`src/rtl/mutex_pkg.sv`:
```
// mutex_pkg: shared state encoding and defaults for the mutex requester
package mutex_pkg;
  typedef enum logic [1:0] {
    IDLE = 2'b00,
    REQ  = 2'b01,
    HOLD = 2'b10,
    REL  = 2'b11
  } state_e;
  localparam int NUM_REQ_DEF = 5;
  localparam int SYNC_DEPTH = 2;
endpackage

```
`src/rtl/mutex_req_chan.sv`:
```
// mutex_req_chan: one requester channel (grant synchronizer, 4-phase handshake FSM, hold/wait counters, arming)
module mutex_req_chan import mutex_pkg::*; #(
  parameter int HOLD_W = 8,
  parameter int SYNC_STAGES = SYNC_DEPTH,
  parameter int TIMEOUT = 255
) (
  input  logic              clk,
  input  logic              rst_n,
  input  logic              start,
  input  logic [HOLD_W-1:0] hold_len,
  input  logic              grant,
  output logic              req,
  output logic              busy,
  output logic              done,
  output logic              in_hold,
  output logic              spur,
  output logic              to_hit
);
  localparam int WAIT_W = $clog2(TIMEOUT + 1);
  state_e state_q, state_d;
  logic [HOLD_W-1:0] hold_q, hold_d;
  logic [WAIT_W-1:0] wait_q, wait_d;
  logic [SYNC_STAGES-1:0] sync_q, prime_q;
  logic armed_q, req_q, req_d, done_q, done_d, gs;
  assign gs = sync_q[SYNC_STAGES-1];
  always_comb begin
    state_d = state_q;
    hold_d = hold_q;
    wait_d = wait_q;
    req_d = req_q;
    done_d = 1'b0;
    unique case (state_q)
      IDLE: if (start) begin
        state_d = REQ;
        req_d = 1'b1;
        wait_d = '0;
        hold_d = (hold_len == '0) ? HOLD_W'(1) : hold_len;
      end
      REQ: begin
        wait_d = (wait_q == WAIT_W'(TIMEOUT)) ? wait_q : wait_q + WAIT_W'(1);
        state_d = gs ? HOLD : REQ;
      end
      HOLD: begin
        hold_d = hold_q - HOLD_W'(1);
        state_d = (hold_q == HOLD_W'(1)) ? REL : HOLD;
        req_d = (hold_q != HOLD_W'(1));
      end
      REL: begin
        state_d = gs ? REL : IDLE;
        done_d = ~gs;
      end
    endcase
  end
  // prime_q marks when gs reflects a real post-reset sample, so reset-cleared flops can't arm the channel
  always_ff @(posedge clk or negedge rst_n) begin
    if (!rst_n) begin
      state_q <= IDLE;
      hold_q <= '0;
      wait_q <= '0;
      req_q <= 1'b0;
      done_q <= 1'b0;
      sync_q <= '0;
      prime_q <= '0;
      armed_q <= 1'b0;
    end else begin
      state_q <= state_d;
      hold_q <= hold_d;
      wait_q <= wait_d;
      req_q <= req_d;
      done_q <= done_d;
      sync_q <= {sync_q[SYNC_STAGES-2:0], grant};
      prime_q <= {prime_q[SYNC_STAGES-2:0], 1'b1};
      armed_q <= armed_q | (prime_q[SYNC_STAGES-1] & ~gs);
    end
  end
  assign req = req_q;
  assign busy = (state_q != IDLE);
  assign done = done_q;
  assign in_hold = (state_q == HOLD);
  assign spur = (state_q == IDLE) && armed_q && gs;
  assign to_hit = (state_q == REQ) && (wait_q == WAIT_W'(TIMEOUT - 1));
endmodule

```
`src/rtl/mutex_requester5.sv`:
```
// mutex_requester5: five-channel requester for a mutex arbiter with exclusion and timeout checking
module mutex_requester5 import mutex_pkg::*; #(
  parameter int NUM_REQ = NUM_REQ_DEF,
  parameter int HOLD_W = 8,
  parameter int SYNC_STAGES = SYNC_DEPTH,
  parameter int TIMEOUT = 255
) (
  input  logic                      clk,
  input  logic                      rst_n,
  input  logic [NUM_REQ-1:0]        start,
  input  logic [NUM_REQ*HOLD_W-1:0] hold_len,
  output logic [NUM_REQ-1:0]        req,
  input  logic [NUM_REQ-1:0]        grant,
  output logic [NUM_REQ-1:0]        busy,
  output logic [NUM_REQ-1:0]        done,
  output logic                      excl_err,
  output logic [NUM_REQ-1:0]        timeout_err
);
  logic [NUM_REQ-1:0] in_hold, spur, to_hit, timeout_q, timeout_d;
  logic excl_err_q, excl_err_d, overlap;
  for (genvar g = 0; g < NUM_REQ; g++) begin : g_chan
    mutex_req_chan #(
      .HOLD_W(HOLD_W),
      .SYNC_STAGES(SYNC_STAGES),
      .TIMEOUT(TIMEOUT)
    ) u_chan (
      .clk(clk),
      .rst_n(rst_n),
      .start(start[g]),
      .hold_len(hold_len[g*HOLD_W +: HOLD_W]),
      .grant(grant[g]),
      .req(req[g]),
      .busy(busy[g]),
      .done(done[g]),
      .in_hold(in_hold[g]),
      .spur(spur[g]),
      .to_hit(to_hit[g])
    );
  end
  // clearing the lowest set bit leaves something only if two or more channels hold
  assign overlap = |(in_hold & (in_hold - NUM_REQ'(1)));
  assign excl_err_d = excl_err_q | overlap | (|spur);
  assign timeout_d = timeout_q | to_hit;
  always_ff @(posedge clk or negedge rst_n) begin
    if (!rst_n) begin
      excl_err_q <= 1'b0;
      timeout_q <= '0;
    end else begin
      excl_err_q <= excl_err_d;
      timeout_q <= timeout_d;
    end
  end
  assign excl_err = excl_err_q;
  assign timeout_err = timeout_q;
endmodule

```
`config.mk`:
```
export PLATFORM = asap7
export DESIGN_NAME = mutex_requester5
export DESIGN_NICKNAME = d
export VERILOG_FILES = /design/src/rtl/mutex_pkg.sv /design/src/rtl/mutex_req_chan.sv /design/src/rtl/mutex_requester5.sv
export SDC_FILE = /design/constraint.sdc
export NUM_CORES = 1
export LEC_CHECK = 0
export ABC_CLOCK_PERIOD_IN_PS = 360
export BUFFER_PORTS_ARGS = -buffer_cell BUFx2_ASAP7_75t_R
export CORE_UTILIZATION = 30
export CORNER = BC
export DETAILED_ROUTE_END_ITERATION = 16
export SYNTH_ARGS = -nofsm -noshare
export SYNTH_HDL_FRONTEND = slang
export SYNTH_SLANG_ARGS = --single-unit
```
`constraint.sdc`:
```
# times in ps, capacitances in fF
create_clock -name clk -period 360 [get_ports clk]
set_clock_uncertainty 15 [all_clocks]
set_input_delay 18 -clock clk [delete_from_list [all_inputs] [get_ports clk]]
set_output_delay 18 -clock clk [all_outputs]
set_load 0.5 [all_outputs]
```
`asap7_excerpts/config.mk`:
```
# From asap7/config.mk (excerpt)
# The design's config.mk overrides what is set with ?=.
export DONT_USE_CELLS          = *x1p*_ASAP7* *xp*_ASAP7*
export DONT_USE_CELLS          += SDF* ICG*
export IO_PLACER_H             ?= M4
export IO_PLACER_V             ?= M5
export PLACE_DENSITY ?= 0.60
export MIN_ROUTING_LAYER       ?= M2
export MIN_CLK_ROUTING_LAYER   ?= M4
export MAX_ROUTING_LAYER       ?= M7
```
`asap7_excerpts/tech.lef`:
```
# From asap7/lef/asap7_tech_1x_201209.lef (excerpt)
LAYER M1
  TYPE ROUTING ;
  DIRECTION VERTICAL ;
  PITCH 0.036 ;
  WIDTH 0.018 ;
END M1
LAYER M2
  TYPE ROUTING ;
  DIRECTION HORIZONTAL ;
  WIDTH 0.018 ;
  PITCH 0.045 0.036 ;
END M2
LAYER M3
  TYPE ROUTING ;
  DIRECTION VERTICAL ;
  PITCH 0.036 ;
  WIDTH 0.018 ;
END M3
LAYER M4
  TYPE ROUTING ;
  DIRECTION HORIZONTAL ;
  PITCH 0.048 ;
  WIDTH 0.024 ;
END M4
LAYER M5
  TYPE ROUTING ;
  DIRECTION VERTICAL ;
  PITCH 0.048 ;
  WIDTH 0.024 ;
END M5
LAYER M6
  TYPE ROUTING ;
  DIRECTION HORIZONTAL ;
  PITCH 0.064 ;
  WIDTH 0.032 ;
END M6
LAYER M7
  TYPE ROUTING ;
  DIRECTION VERTICAL ;
  PITCH 0.064 ;
  WIDTH 0.032 ;
  TYPE ROUTING ;
  DIRECTION VERTICAL ;
END M7
# From asap7/lef/asap7sc7p5t_28_R_1x_220121a.lef (excerpt)
SITE asap7sc7p5t
  CLASS CORE ;
  SIZE 0.054 BY 0.270 ;
END asap7sc7p5t
```
`asap7_excerpts/setRC.tcl`:
```
# From asap7/setRC.tcl (excerpt)
# kohm/um and fF/um, for estimates until the routed wires are extracted.
set_layer_rc -layer M2 -resistance 4.62311E-02 -capacitance 1.84542E-01
set_layer_rc -layer M3 -resistance 3.63251E-02 -capacitance 1.53955E-01
set_layer_rc -layer M4 -resistance 2.03083E-02 -capacitance 1.89434E-01
set_layer_rc -layer M5 -resistance 1.93005E-02 -capacitance 1.71593E-01
set_layer_rc -layer M6 -resistance 1.18619E-02 -capacitance 1.76146E-01
set_layer_rc -layer M7 -resistance 1.25311E-02 -capacitance 1.47030E-01
set_wire_rc -signal -resistance 3.23151E-02 -capacitance 1.73323E-01
set_wire_rc -clock -resistance 5.13971E-02 -capacitance 1.44549E-01
```
`asap7_excerpts/cells.lib`:
```
/* Parts of the Liberty data used for synthesis and timing (excerpt, values as in the source).
   Cells: for some kinds of gate, the type with the most instances after synthesis (run 1). Some
   cells of the worst setup path after synthesis (run 1) are included. Delay tables are given for
   some arcs of that path. Further tables are examples, with their first few index points only. All
   files have the units and conditions of the first. Other cells, attributes and tables are omitted.
   */
/* asap7/lib/NLDM/asap7sc7p5t_AO_RVT_FF_nldm_211120.lib.gz */
library (asap7sc7p5t_AO_RVT_FF_nldm_211120) {
  delay_model : table_lookup;
  capacitive_load_unit (1,ff);
  leakage_power_unit : "1pW";
  time_unit : "1ps";
  voltage_unit : "1V";
  nom_temperature : 0;
  nom_voltage : 0.77;
  operating_conditions (PVT_0P77V_0C) {
    process : 1;
    temperature : 0;
    voltage : 0.77;
  }
  cell (AO21x1_ASAP7_75t_R) {
    area : 0.08748;
    leakage_power () {
      value : 82.0151;
    }
    pin (Y) {
      direction : output;
      function : "(A1 * A2) + (B)";
      max_capacitance : 46.08;
    }
    pin (A1) {
      direction : input;
      capacitance : 0.620008;
      rise_capacitance : 0.620008;
      fall_capacitance : 0.611597;
    }
    pin (A2) {
      direction : input;
      capacitance : 0.634173;
      rise_capacitance : 0.634173;
      fall_capacitance : 0.634001;
    }
    pin (B) {
      direction : input;
      capacitance : 0.634463;
      rise_capacitance : 0.626818;
      fall_capacitance : 0.634463;
    }
  }
}
/* asap7/lib/NLDM/asap7sc7p5t_INVBUF_RVT_FF_nldm_220122.lib.gz */
library (asap7sc7p5t_INVBUF_RVT_FF_nldm_211120) {
  power_lut_template (power_template_7x7_x1) {
    variable_1 : input_transition_time;
    variable_2 : total_output_net_capacitance;
  }
  cell (INVx1_ASAP7_75t_R) {
    area : 0.04374;
    leakage_power () {
      value : 32.6162;
    }
    pin (Y) {
      direction : output;
      function : "!A";
      max_capacitance : 46.08;
      internal_power () {
        related_pin : "A";
        rise_power (power_template_7x7_x1) {
          index_1 ("5, 10, 20");
          index_2 ("0.72, 1.44, 2.88");
          values ( \
            "0.156114, 0.160783, 0.164614", \
            "0.150311, 0.153121, 0.155965", \
            "0.152338, 0.153436, 0.154352" \
          );
        }
      }
    }
    pin (A) {
      direction : input;
      capacitance : 0.683716;
      rise_capacitance : 0.683678;
      fall_capacitance : 0.683716;
    }
  }
}
/* asap7/lib/NLDM/asap7sc7p5t_OA_RVT_FF_nldm_211120.lib.gz */
library (asap7sc7p5t_OA_RVT_FF_nldm_211120) {
  cell (OA21x2_ASAP7_75t_R) {
    area : 0.10206;
    leakage_power () {
      value : 118.393;
    }
    pin (Y) {
      direction : output;
      function : "(A1 * B) + (A2 * B)";
      max_capacitance : 92.16;
    }
    pin (A1) {
      direction : input;
      capacitance : 0.618357;
      rise_capacitance : 0.61012;
      fall_capacitance : 0.618357;
    }
    pin (A2) {
      direction : input;
      capacitance : 0.64849;
      rise_capacitance : 0.64849;
      fall_capacitance : 0.648421;
    }
    pin (B) {
      direction : input;
      capacitance : 0.636321;
      rise_capacitance : 0.636321;
      fall_capacitance : 0.629252;
    }
  }
}
/* asap7/lib/NLDM/asap7sc7p5t_SIMPLE_RVT_FF_nldm_211120.lib.gz */
library (asap7sc7p5t_SIMPLE_RVT_FF_nldm_250407) {
  lu_table_template (delay_template_7x7) {
    variable_1 : input_net_transition;
    variable_2 : total_output_net_capacitance;
  }
  cell (AND3x1_ASAP7_75t_R) {
    area : 0.08748;
    cell_leakage_power : 64.4823;
    leakage_power () {
      value : 64.4823;
    }
    pin (Y) {
      direction : output;
      function : "(A * B * C)";
      max_capacitance : 46.08;
    }
    pin (A) {
      direction : input;
      capacitance : 0.653322;
      rise_capacitance : 0.652422;
      fall_capacitance : 0.653322;
    }
    pin (B) {
      direction : input;
      capacitance : 0.612447;
      rise_capacitance : 0.612447;
      fall_capacitance : 0.601276;
    }
    pin (C) {
      direction : input;
      capacitance : 0.645417;
      rise_capacitance : 0.645417;
      fall_capacitance : 0.633478;
    }
  }
  cell (AND5x1_ASAP7_75t_R) {
    area : 0.11664;
    pin (Y) {
      direction : output;
      function : "(A * B * C * D * E)";
      max_capacitance : 368.64;
      timing () {
        related_pin : "D";
        timing_sense : positive_unate;
        timing_type : combinational;
        cell_rise (delay_template_7x7) {
          index_1 ("5, 10, 20, 40, 80, 160, 320");
          index_2 ("5.76, 11.52, 23.04, 46.08, 92.16, 184.32, 368.64");
          values ( \
            "42.9185, 58.836, 89.3039, 149.713, 270.381, 511.611, 994.218", \
            "43.6827, 59.6158, 90.0994, 150.503, 271.18, 512.439, 995.012", \
            "45.0067, 60.9195, 91.405, 151.814, 272.504, 513.751, 996.309", \
            "47.126, 63.0928, 93.5832, 153.995, 274.685, 515.939, 998.502", \
            "50.1902, 66.3245, 96.971, 157.379, 278.068, 519.279, 1001.85", \
            "54.5747, 70.8644, 101.591, 162.296, 282.972, 524.229, 1006.7", \
            "60.6272, 77.1725, 108.086, 168.774, 289.742, 531.013, 1013.56" \
          );
        }
      }
    }
    pin (A) {
      direction : input;
      capacitance : 0.565781;
      rise_capacitance : 0.563914;
      fall_capacitance : 0.565781;
    }
    pin (B) {
      direction : input;
      capacitance : 0.521039;
      rise_capacitance : 0.521039;
      fall_capacitance : 0.510908;
    }
    pin (C) {
      direction : input;
      capacitance : 0.519626;
      rise_capacitance : 0.519626;
      fall_capacitance : 0.508592;
    }
    pin (D) {
      direction : input;
      capacitance : 0.519304;
      rise_capacitance : 0.519304;
      fall_capacitance : 0.507665;
    }
    pin (E) {
      direction : input;
      capacitance : 0.560405;
      rise_capacitance : 0.560405;
      fall_capacitance : 0.547897;
    }
  }
}
/* asap7/lib/NLDM/asap7sc7p5t_SEQ_RVT_FF_nldm_220123.lib */
library (asap7sc7p5t_SEQ_RVT_FF_nldm_220123) {
  lu_table_template (delay_template_7x7) {
    variable_1 : input_net_transition;
    variable_2 : total_output_net_capacitance;
  }
  power_lut_template (passive_power_template_7x1) {
    variable_1 : input_transition_time;
  }
  cell (DFFASRHQNx1_ASAP7_75t_R) {
    area : 0.37908;
    leakage_power () {
      value : 190.671;
    }
    pin (QN) {
      direction : output;
      function : "IQN";
      max_capacitance : 46.08;
      timing () {
        related_pin : "CLK";
        timing_sense : non_unate;
        timing_type : rising_edge;
        cell_fall (delay_template_7x7) {
          index_1 ("5, 10, 20, 40, 80, 160, 320");
          index_2 ("0.72, 1.44, 2.88, 5.76, 11.52, 23.04, 46.08");
          values ( \
            "36.5224, 40.4407, 46.7566, 56.3899, 71.9257, 99.6584, 153.253", \
            "38.0546, 41.9779, 48.2945, 57.9249, 73.4601, 101.169, 154.744", \
            "40.8568, 44.7739, 51.0991, 60.73, 76.2625, 103.966, 157.508", \
            "45.0069, 48.9207, 55.2367, 64.8754, 80.4174, 108.155, 161.747", \
            "50.5199, 54.4289, 60.7485, 70.3828, 85.9414, 113.695, 167.257", \
            "57.7569, 61.6462, 67.9493, 77.5765, 93.1119, 120.851, 174.49", \
            "66.8251, 70.6945, 76.9778, 86.5942, 102.135, 129.85, 183.41" \
          );
        }
      }
    }
    pin (CLK) {
      direction : input;
      capacitance : 0.503152;
      rise_capacitance : 0.503152;
      fall_capacitance : 0.502958;
      internal_power () {
        when : "(!D * !RESETN * !SETN * !QN)";
        rise_power (passive_power_template_7x1) {
          index_1 ("5, 10");
          values ( \
            "0.3345, 0.32966" \
          );
        }
      }
    }
    pin (D) {
      direction : input;
      capacitance : 0.623429;
      rise_capacitance : 0.623429;
      fall_capacitance : 0.620511;
    }
    pin (RESETN) {
      direction : input;
      capacitance : 0.802909;
      rise_capacitance : 0.802909;
      fall_capacitance : 0.800303;
    }
    pin (SETN) {
      direction : input;
      capacitance : 1.16446;
      rise_capacitance : 1.16211;
      fall_capacitance : 1.16446;
    }
    ff (IQN,IQNN) {
      clear : "!SETN";
      clocked_on : "CLK";
      next_state : "!D";
      preset : "!RESETN";
    }
  }
}
```
* Word level (Yosys, flattened, before mapping)
Index checks and enable logic that the tools add are counted.
** Storage, ports and cells
- Register bits after elaboration :: 131
- Bits of input ports :: 52
- Output and inout port bits :: 21
- Logic and storage cells :: 239
** Operators by class
- Add/sub/neg operators :: 11
- Equality and inequality tests :: 45
- Multiplexer cells :: 70
- Bitwise gates (word level) :: 19
- Reduce and logical (&&, ||, !) cells :: 52
** Operators with widths (count)
- 8-bit 2-to-1 mux :: 20
- 8-bit case mux with 2 select lines :: 10
- 8-bit == test, second input constant :: 10
- 8-bit by 1-bit adder with 8-bit output, second input constant :: 5
- 8-bit by 1-bit == test with 1-bit output, second input constant :: 5
- 8-bit logical NOT :: 5
- 8-bit by 1-bit inequality test with 1-bit output, second input constant :: 5
- 2-bit case mux with 4 select lines :: 5
- 8-bit by 1-bit subtractor with 8-bit output, second input constant :: 5
- 2-bit 2-to-1 mux :: 15
- 2-bit nonzero test :: 15
- 2-bit == test, second input constant :: 10
- 2-bit inequality test, second input constant :: 10
- 1-bit logical AND :: 15
- 1-bit 2-to-1 mux :: 15
- 3-bit AND reduction :: 5
- 2-bit by 1-bit == test with 1-bit output, second input constant :: 5
- 2-bit logical NOT :: 5
- 1-bit case mux with 2 select lines :: 5
- 2-bit AND reduction :: 5
- 5-bit OR reduction :: 2
- 1-bit bitwise OR :: 7
- 1-bit bitwise AND :: 5
- 5-bit bitwise AND :: 1
- other kinds (3) :: 7

* Logic depth before layout (Yosys ltp)
Gate-level depths: netlist (run 1).
- Depth in word-level cells :: 6
- Mapped depth :: 7
- Depth with buffers taken out :: 5

* Hierarchy
A second synthesis (run 1) with hierarchy kept.
** Second synthesis, totals
- Cell total of the unflattened synthesis :: 785
- Area total of the unflattened synthesis :: 111.070 um2
** Modules (own cells, without submodules)
- mutex_req_chan :: instances 5, cells each 152, area each 21.447 um2, sequential area each 9.477 um2
- mutex_requester5 :: instances 1, cells each 25, area each 3.835 um2, sequential area each 2.274 um2

* Least setup slack after synthesis (run 1)
Ideal clock, no wire load.
- Path kind :: register to register
- Start point :: register g_chan[4].u_chan.state_q[1]
- End point :: register g_chan[4].u_chan.state_q[0]
- Setup time :: 14.7 ps
- Arrival :: 164.3 ps
- Data required time :: 330.3 ps
- Slack :: 166.0 ps
- Stages on the path, launching flop included :: 7
- Buffers on the path :: 1
- Period minus slack after synthesis :: 194.0 ps
- Path through :: DFFASRHQNx1 -> INVx2 -> BUFx6f -> AND2x4 -> AND5x1 -> AND4x1 -> OA31x2
** Between the ends
- Cells in the longest elaborated chain, start to end :: 2
- Elaborated cells on any way between the ends :: 6
- Those cells by class :: eq/ne (4); mux (1); reduce/logical (1)
** Ends and longest elaborated chain
- from (decl) :: line mutex_req_chan.sv:20 : state_e state_q, state_d;
- from (signal assigned) :: line mutex_req_chan.sv:66 : state_q <= state_d;
- 2-bit == test, or another cell as far along :: line mutex_req_chan.sv:32 : unique case (state_q)
- 2-bit case mux with 4 select lines or 2-bit inequality test (tied branches)
Several ways; a longest one is shown, not always the timed one.
A chain may end at the register's enable or synchronous reset.

* Final worst setup path (run 1)
- Start point :: register g_chan[1].u_chan.state_q[1]
- End point :: register g_chan[1].u_chan.hold_q[0]
** Between the ends
- Cells in the longest elaborated chain, start to end :: 3
- Elaborated cells on any way between the ends :: 6
- Those cells by class :: eq/ne (2); mux (1); reduce/logical (3)
** Ends and longest elaborated chain
- from (decl) :: line mutex_req_chan.sv:20
- from (signal assigned) :: line mutex_req_chan.sv:66
- 2-bit == test or 2-bit logical NOT (tied branches) :: line mutex_req_chan.sv:32
- 2-bit nonzero test (no source line) or 2-bit inequality test (tied branches)
- 2-bit AND reduction (no source line)
- to (signal assigned) :: line mutex_req_chan.sv:67 : hold_q <= hold_d;
- to (decl) :: line mutex_req_chan.sv:21 : logic [HOLD_W-1:0] hold_q, hold_d;
Several ways; a longest one is shown, not always the timed one.

* Use of the excerpt's cells after synthesis (run 1)
** Instances and area
- DFFASRHQNx1 :: count 123, area of all instances 46.627 um2
- INVx1 :: count 108, area of all instances 4.724 um2
- AND3x1 :: count 50, area of all instances 4.374 um2
- OA21x2 :: count 42, area of all instances 4.287 um2
- AO21x1 :: count 39, area of all instances 3.412 um2
- AND5x1 :: count 6, area of all instances 0.700 um2
- other types (36) :: count 335, area of all instances 35.356 um2
- total :: count 703, area of all instances 99.479 um2

* Slew, load and delay along the worst setup path after synthesis (run 1)
Ideal clock, no wire load.
** Start of the path
- Path kind :: register to register
- Launch clock arrival :: 0.0 ps
** Arc by arc
- DFFASRHQNx1 :: arc CLK to QN, transitions rise to fall, input slew 0.0 ps, fanout 3, load 2.33 fF, cell delay 42.8 ps, output arrival 42.8 ps
- INVx2 :: arc A to Y, transitions fall to rise, input slew 23.9 ps, fanout 2, load 1.94 fF, cell delay 9.9 ps, output arrival 52.7 ps
- BUFx6f :: arc A to Y, transitions rise to rise, input slew 11.7 ps, fanout 10, load 8.14 fF, cell delay 16.1 ps, output arrival 68.8 ps
- AND2x4 :: arc A to Y, transitions rise to rise, input slew 11.6 ps, fanout 5, load 3.71 fF, cell delay 16.1 ps, output arrival 84.9 ps
- AND5x1 :: arc D to Y, transitions rise to rise, input slew 9.6 ps, fanout 1, load 0.63 fF, cell delay 29.4 ps, output arrival 114.3 ps
- AND4x1 :: arc D to Y, transitions rise to rise, input slew 12.4 ps, fanout 2, load 2.21 fF, cell delay 27.8 ps, output arrival 142.2 ps
- OA31x2 :: arc A2 to Y, transitions rise to rise, input slew 19.7 ps, fanout 1, load 0.62 fF, cell delay 22.1 ps, output arrival 164.3 ps
** End of the path
- Arrival :: 164.3 ps
- Data required time :: 330.3 ps
- Slack :: 166.0 ps

==> results of run 1 <==
[final cells by class]
cell class	count	area (um2)	area share, %
Tap cell	134	3.907	2.981
Tie cell	124	5.424	4.138
Timing Repair Buffer	280	20.51	15.65
Inverter	113	5.088	3.882
Multi-Input combinational cell	429	44.45	33.92
Clock buffer	20	4.010	3.059
Sequential cell	123	46.63	35.57
Clock inverter	12	1.050	0.8009
[Yosys cell counts, types with 2 or more instances]
library cell,instances
OR4x1,26
AND5x1,6
OR3x1,29
OA33x2,3
XNOR2x2,10
AND3x1,50
AOI21x1,20
AO221x1,3
BUFx3,5
AND2x2,32
OAI22x1,7
NOR2x1,19
AOI22x1,7
AO32x1,14
NAND2x1,37
BUFx6f,5
BUFx2,24
INVx4,2
OR2x2,8
AND4x1,13
INVx1,108
INVx2,2
DFFASRHQNx1,123
AND2x4,2
AO22x1,7
XNOR2x1,5
AO21x1,39
OR5x1,6
AOI211x1,3
OAI21x1,18
BUFx4f,3
OA211x2,14
AND4x2,3
OA21x2,42
[timing repair]
item,4_1_cts,5_1_grt
setup buffers,0,0
hold buffers,204,2
endpoints found under the hold margin,140,2
[worst paths after layout]
check,depth (start not counted),startpoint,end
worst min register to register,1,g_chan[4].u_chan.sync_q[0],g_chan[4].u_chan.sync_q[1]
worst min-delay path,5,hold_len[16],g_chan[2].u_chan.hold_q[0]
worst max register to register,7,g_chan[1].u_chan.state_q[1],g_chan[1].u_chan.hold_q[0]
min in group asynchronous,6,rst_n,excl_err
worst max-delay path,7,g_chan[1].u_chan.state_q[1],g_chan[1].u_chan.hold_q[0]
max in group asynchronous,5,rst_n,g_chan[3].u_chan.hold_q[5]
[state kept, by name (all words and copies together), names as in the netlist]
register	count
g_chan.u_chan.prime_q	2
g_chan.u_chan.sync_q	10
g_chan.u_chan.hold_q	40
g_chan.u_chan.wait_q	40
g_chan.u_chan.armed_q	5
timeout_err	5
g_chan.u_chan.req	5
excl_err	1
g_chan.u_chan.done	5
g_chan.u_chan.state_q	10
[kinds of logic (layout without fill, tap and decap cells)]
kind of cell / count (synthesis) / count (layout) / share of synthesized area [%]
adders and majority gates: 1 / 1 / 0.1319
AOI/OAI and AO/OA: 178 / 178 / 20.08
DFF: 123 / 123 / 46.87
other: 1 / 124 / 0.04397
xor gates and xnor gates: 15 / 15 / 2.492
buffers and inverters: 150 / 425 / 8.398
and+or+nand+nor: 235 / 235 / 21.98
[report_power, final]
part / switching (mW) / internal (mW) / leakage, nW
Combinational: 0.547 / 0.638 / 46.1
Sequential: 0.248 / 0.679 / 14.0
Clock: 0.241 / 0.332 / 4.60
Total: 1.04 / 1.65 / 64.8
[per-stage QoR]
stage / setup slack [ps] / hold slack, ps
3_5_place_dp: 120.1 / 4.220
4_1_cts: 105.9 / 0.02749
3_3_place_gp: 122.3 / 4.032
6_report: 105.5 / 2.352
2_1_floorplan: 166.0 / -13.90
5_1_grt: 97.35 / 0.1310
[worst reg2reg max path, delay by kind of cell, from the launching register on]
family / cells / stage delay (ps)
AOI/OAI and AO/OA: 2 / 45
DFF: 1 / 73
and+or+nand+nor: 2 / 34
buffers and inverters: 3 / 76
[per-layer routing]
layer | track usage (%) | part of all wire [%] | up-vias | wire length [um]
M6 | 0 | 0 | 0 | 0
M7 | 0 | 0 | - | 0
M5 | 1.416 | 2.2 | 0 | 46
M3 | 12.62 | 49 | 339 | 1033
M1 | - | - | 3074 | -
M4 | 2.017 | 7.2 | 54 | 151
M2 | 15.01 | 42 | 4454 | 877
==> out/metrics.cfg, run 1 <==
[die]
coreArea_um2 = 328.2
die_h_um = 20.21
core.rowCount = 67
io_pins = 73
dieArea_um2 = 408.4
die_w_um = 20.21
start_util_pct = 30.31

[routing]
drc = 0
routed_via_density = 6.414
drtAntennaViolNets = 0
drt-total-wl_um = 2109
routedWlPerCell_um = 1.708
dr_total_vias = 7921
drt_iter0_markers = 273
first_pass_iters = 4

[cts]
cts_resized = 0
insertion_delay_ps = 63
cts_buffers = 17
path_clk_slew_ps = 12
h-tree-depth = 4
cts_tree = done
cts_sinks = 123
cts_root_buf = BUFx4
clockBufferDepth = 2

[setup_path]
cp_top_family = buffers and inverters
path_buf_inv = 3
r2r_slack_ps = 106
setup.worst_path.end_class = flop
cp.arrival_ps = 290
cp_max_fo = 14
criticalPathCategory = reg -> reg
crit_chain = INVx1, NAND2x1, AO32x1, BUFx2, NAND2x1, BUFx2, OA21x2
slowest_delay_ps = 73
crit_path_top_delay_cell = DFFASRHQNx1
startpoint_type = flop
cp.required_ps = 395

[sta]
rsz0062_at_grt = no
final-hold-violation-count = 0
setup_violations = 0
max_slew_margin_pct = 41.69
post-route-min-period_ps = 254.5
maxSlewViolCount = 0
period_share_pct = 70.69
tightest_slew_ps = 186.6
tns_ps = 0
max_freq_mhz = 3929

[finish]
layout_commonest_cell = BUFx2
stdcell_count = 1235
fillers = 1630
post-route-util_pct = 39.93
antenna_cells = 0
synthToLayoutAreaGrowth_pct = 31.76
final_cell_mix = BUFx2, TIEHIx1, DFFASRHQNx1, INVx1, AND3x1
drive_gt1_share_pct = 39.51
postLayoutCellArea_um2 = 131.1
fin_nets = 1140

[place]
dpl_cell_area_um2 = 111.0
hpwl_um = 1423
dp_cells = 997
port_buffers = 72
gp_congestion = 0.5594

[global_routing]
grt_use_total_pct = 6.365
grt_pass1_vias = 7334
grt_overflow = 0
grt_start_max_net_pins = 54
grt_pass1_wl_um = 3433

[synthesis]
synth_area_um2 = 99.48
synth_seq_cells = 123
synth_ff_type = DFFASRHQNx1
async_flop_share_pct = 100.0
avgSynthCellArea_um2 = 0.1415
synth_area_leader_cell = DFFASRHQNx1
synth_top_cell_area_share_pct = 46.87
yosys_warnings = 1
ys_types = 42
ys_top_cells_by_area = DFFASRHQNx1, INVx1, AND3x1
ys_seq_area_share_pct = 46.87
netlist_instances = 703

[job]
maxCapViolations = 0

[run_status]
status = completed

[power_and_ir_drop]
p_leak_nw = 64.77
total_power_mw = 2.686
p_per_area_nw_per_um2 = 20490
ir_worst_vdd_uv = 4510

[min_path]
hold_class = in -> reg

No activity file was read; power rests on OpenSTA's default activity.
==> inputs of run 2 (changes only) <==
- ABC_AREA: not set -> 1
- ABC_CLOCK_PERIOD_IN_PS: 360 -> 240
- clock period: 360 -> 240 ps (I/O delays scaled with it)
==> run 2 against run 1 <==
Fmax is 9.2% higher. Cell count is 13% higher. Synthesized area is 9.2% higher. Critical path type unchanged. Largest power group unchanged.
==> out/metrics.cfg, run 2 <==
[sta]
rsz0062_at_grt = no
period_share_pct = 97.09  ; +26 points
tightest_slew_ps = 117.5  ; -69.14 ps
setup_violations = 0  ; unchanged
max_slew_margin_pct = 63.29  ; +22 points
final-hold-violation-count = 0  ; unchanged
whs_ps = 1.893  ; -0.4589 ps
maxSlewViolCount = 0  ; unchanged
max_freq_mhz = 4292  ; +9.2%
setup_ws_ps = 6.995  ; -98.50 ps
tns_ps = 0  ; unchanged
post-route-min-period_ps = 233.0  ; -21.50 ps

[power_and_ir_drop]
p_per_area_nw_per_um2 = 30780  ; +50%
total_power_mw = 4.465  ; +66%
ir_worst_vdd_uv = 6973  ; +55%
p_leak_nw = 71.65  ; +11%

[finish]
final_cell_mix = BUFx2, INVx1, TIEHIx1, DFFASRHQNx1, NAND2x1
layout_commonest_cell = BUFx2
postLayoutCellArea_um2 = 145.0  ; +11%
stdcell_count = 1394  ; +13%
fin_nets = 1293  ; +13%
post-route-util_pct = 40.49  ; +0.55 points
largestRegisters = g_chan.u_chan.hold_q x40, g_chan.u_chan.wait_q x40
synthToLayoutAreaGrowth_pct = 33.48
drive_gt1_share_pct = 35.96  ; -3.5 points
antenna_cells = 0  ; unchanged
fillers = 1800  ; +10%

[setup_path]
crit_path_top_delay_cell = DFFASRHQNx1
setup.worst_path.end_class = flop
slowest_delay_ps = 53  ; -20 ps
cp_max_fo = 12  ; -2
crit_chain = INVx2, AO21x1, INVx1, OAI21x1, BUFx2, OAI22x1, BUFx2
cp_top_family = buffers and inverters
cp.required_ps = 272  ; -123 ps
path_buf_inv = 4  ; +1
criticalPathCategory = reg -> reg
cp_common_cell = BUFx2
cp.arrival_ps = 265  ; -25 ps
r2r_slack_ps = 7  ; -99 ps
startpoint_type = flop

[synthesis]
ys_seq_area_share_pct = 42.91  ; -4.0 points
synth_ff_type = DFFASRHQNx1
ys_types = 38  ; -9.5%
yosys_warnings = 1  ; unchanged
avgSynthCellArea_um2 = 0.1357  ; -4.1%
synthTopCellsByCount = INVx1, DFFASRHQNx1, NAND2x1
synth_area_um2 = 108.7  ; +9.2%
netlist_instances = 801  ; +14%
async_flop_share_pct = 100.0  ; unchanged
synth_top_cell_area_share_pct = 42.91  ; -4.0 points
synth_seq_cells = 123  ; unchanged
ys_top_cells_by_area = DFFASRHQNx1, OAI21x1, NAND2x1
synth_area_leader_cell = DFFASRHQNx1
yosysMostFrequentCell = INVx1

[global_routing]
grt_pass1_vias = 7954  ; +8.5%
grt_start_max_net_pins = 35  ; -35%
grt_use_total_pct = 6.183  ; -0.18 points
grt_overflow = 0  ; unchanged
grt_pass1_wl_um = 3569  ; +4.0%

[place]
dp_cells = 1114  ; +12%
hpwl_um = 1474  ; +3.5%
dpl_cell_area_um2 = 121.5  ; +9.5%
gp_congestion = 0.5644  ; +0.89%
port_buffers = 72  ; unchanged
post-place-ws_ps = 32.22  ; -87.91 ps

[die]
coreArea_um2 = 358.2  ; +9.1%
die_h_um = 21.03  ; +4.1%
dieArea_um2 = 442.3  ; +8.3%
start_util_pct = 30.33  ; about the same
core.rowCount = 70  ; +4.5%
die_w_um = 21.03  ; +4.1%
io_pins = 73  ; unchanged

[routing]
drc = 0  ; unchanged
dr_total_vias = 8259  ; +4.3%
drt_iter0_markers = 138  ; -49%
routed_via_density = 5.925  ; -7.6%
first_pass_iters = 4  ; unchanged
drtAntennaViolNets = 0  ; unchanged
routedWlPerCell_um = 1.535  ; -10%
drt-total-wl_um = 2140  ; +1.5%

[run_status]
status = completed

[cts]
clockBufferDepth = 2  ; unchanged
cts_buffers = 17  ; unchanged
hold_buffers = 230  ; +13%
postCtsSetupBuffers = 0  ; unchanged
cts_sinks = 123  ; unchanged
insertion_delay_ps = 63  ; about the same
cts_tree = done
cts_resized = 0  ; unchanged
path_clk_slew_ps = 13  ; about the same
cts_root_buf = BUFx4
h-tree-depth = 4  ; unchanged

[min_path]
hold_class = in -> async

[job]
maxCapViolations = 0  ; unchanged

-- run 2: where the power goes --
part           total [mW]  leakage, nW  internal [mW]  switching [mW]
Combinational        2.22         52.8          0.995            1.23
Sequential           1.32         13.8           1.00           0.321
Clock               0.918         5.02          0.577           0.341
Total                4.46         71.6           2.57            1.89
-- run 2: worst paths after layout --
kind,cells past startpoint,end,start
worst max-delay path,7,g_chan[2].u_chan.hold_q[2],g_chan[2].u_chan.state_q[0]
worst min-delay path,5,timeout_err[4],rst_n
worst max register to register,7,g_chan[2].u_chan.hold_q[2],g_chan[2].u_chan.state_q[0]
worst min register to register,1,g_chan[2].u_chan.sync_q[1],g_chan[2].u_chan.sync_q[0]
max in group asynchronous,5,g_chan[3].u_chan.hold_q[0],rst_n
min in group clk,8,g_chan[2].u_chan.hold_q[7],start[2]
-- run 2: worst register-to-register path, delay by kind of cell, from the launching register on --
kind | cells | stage delay (ps)
flops | 1 | 53
compound gates | 3 | 51
buf+inv | 4 | 100
-- run 2: layout make-up --
type,instances,area (um2),share of cell area [%]
clock buffers,24,4.826,3.327
clock inverters,8,0.6269,0.4322
inverters,142,6.590,4.544
multi-input cells,506,52.85,36.44
flip-flops and latches,123,46.63,32.15
well taps,140,4.082,2.815
tie cells,124,5.424,3.739
repair buffers,327,24.01,16.56
-- run 2: cell families after synthesis --
group,share of synthesized area (%)
AND/OR/NAND/NOR,23.71
AO/OA/AOI/OAI,20.80
buffers and inverters,8.413
flip-flops,42.91
XOR/XNOR,4.133
other,0.04025
-- run 2: routing by layer --
metal | global-route usage (%) | wire (um)
M7 | 0 | 0
M6 | 0 | 0
M5 | 1.866 | 61
M4 | 1.542 | 121
M3 | 12.70 | 1071
M2 | 14.04 | 885
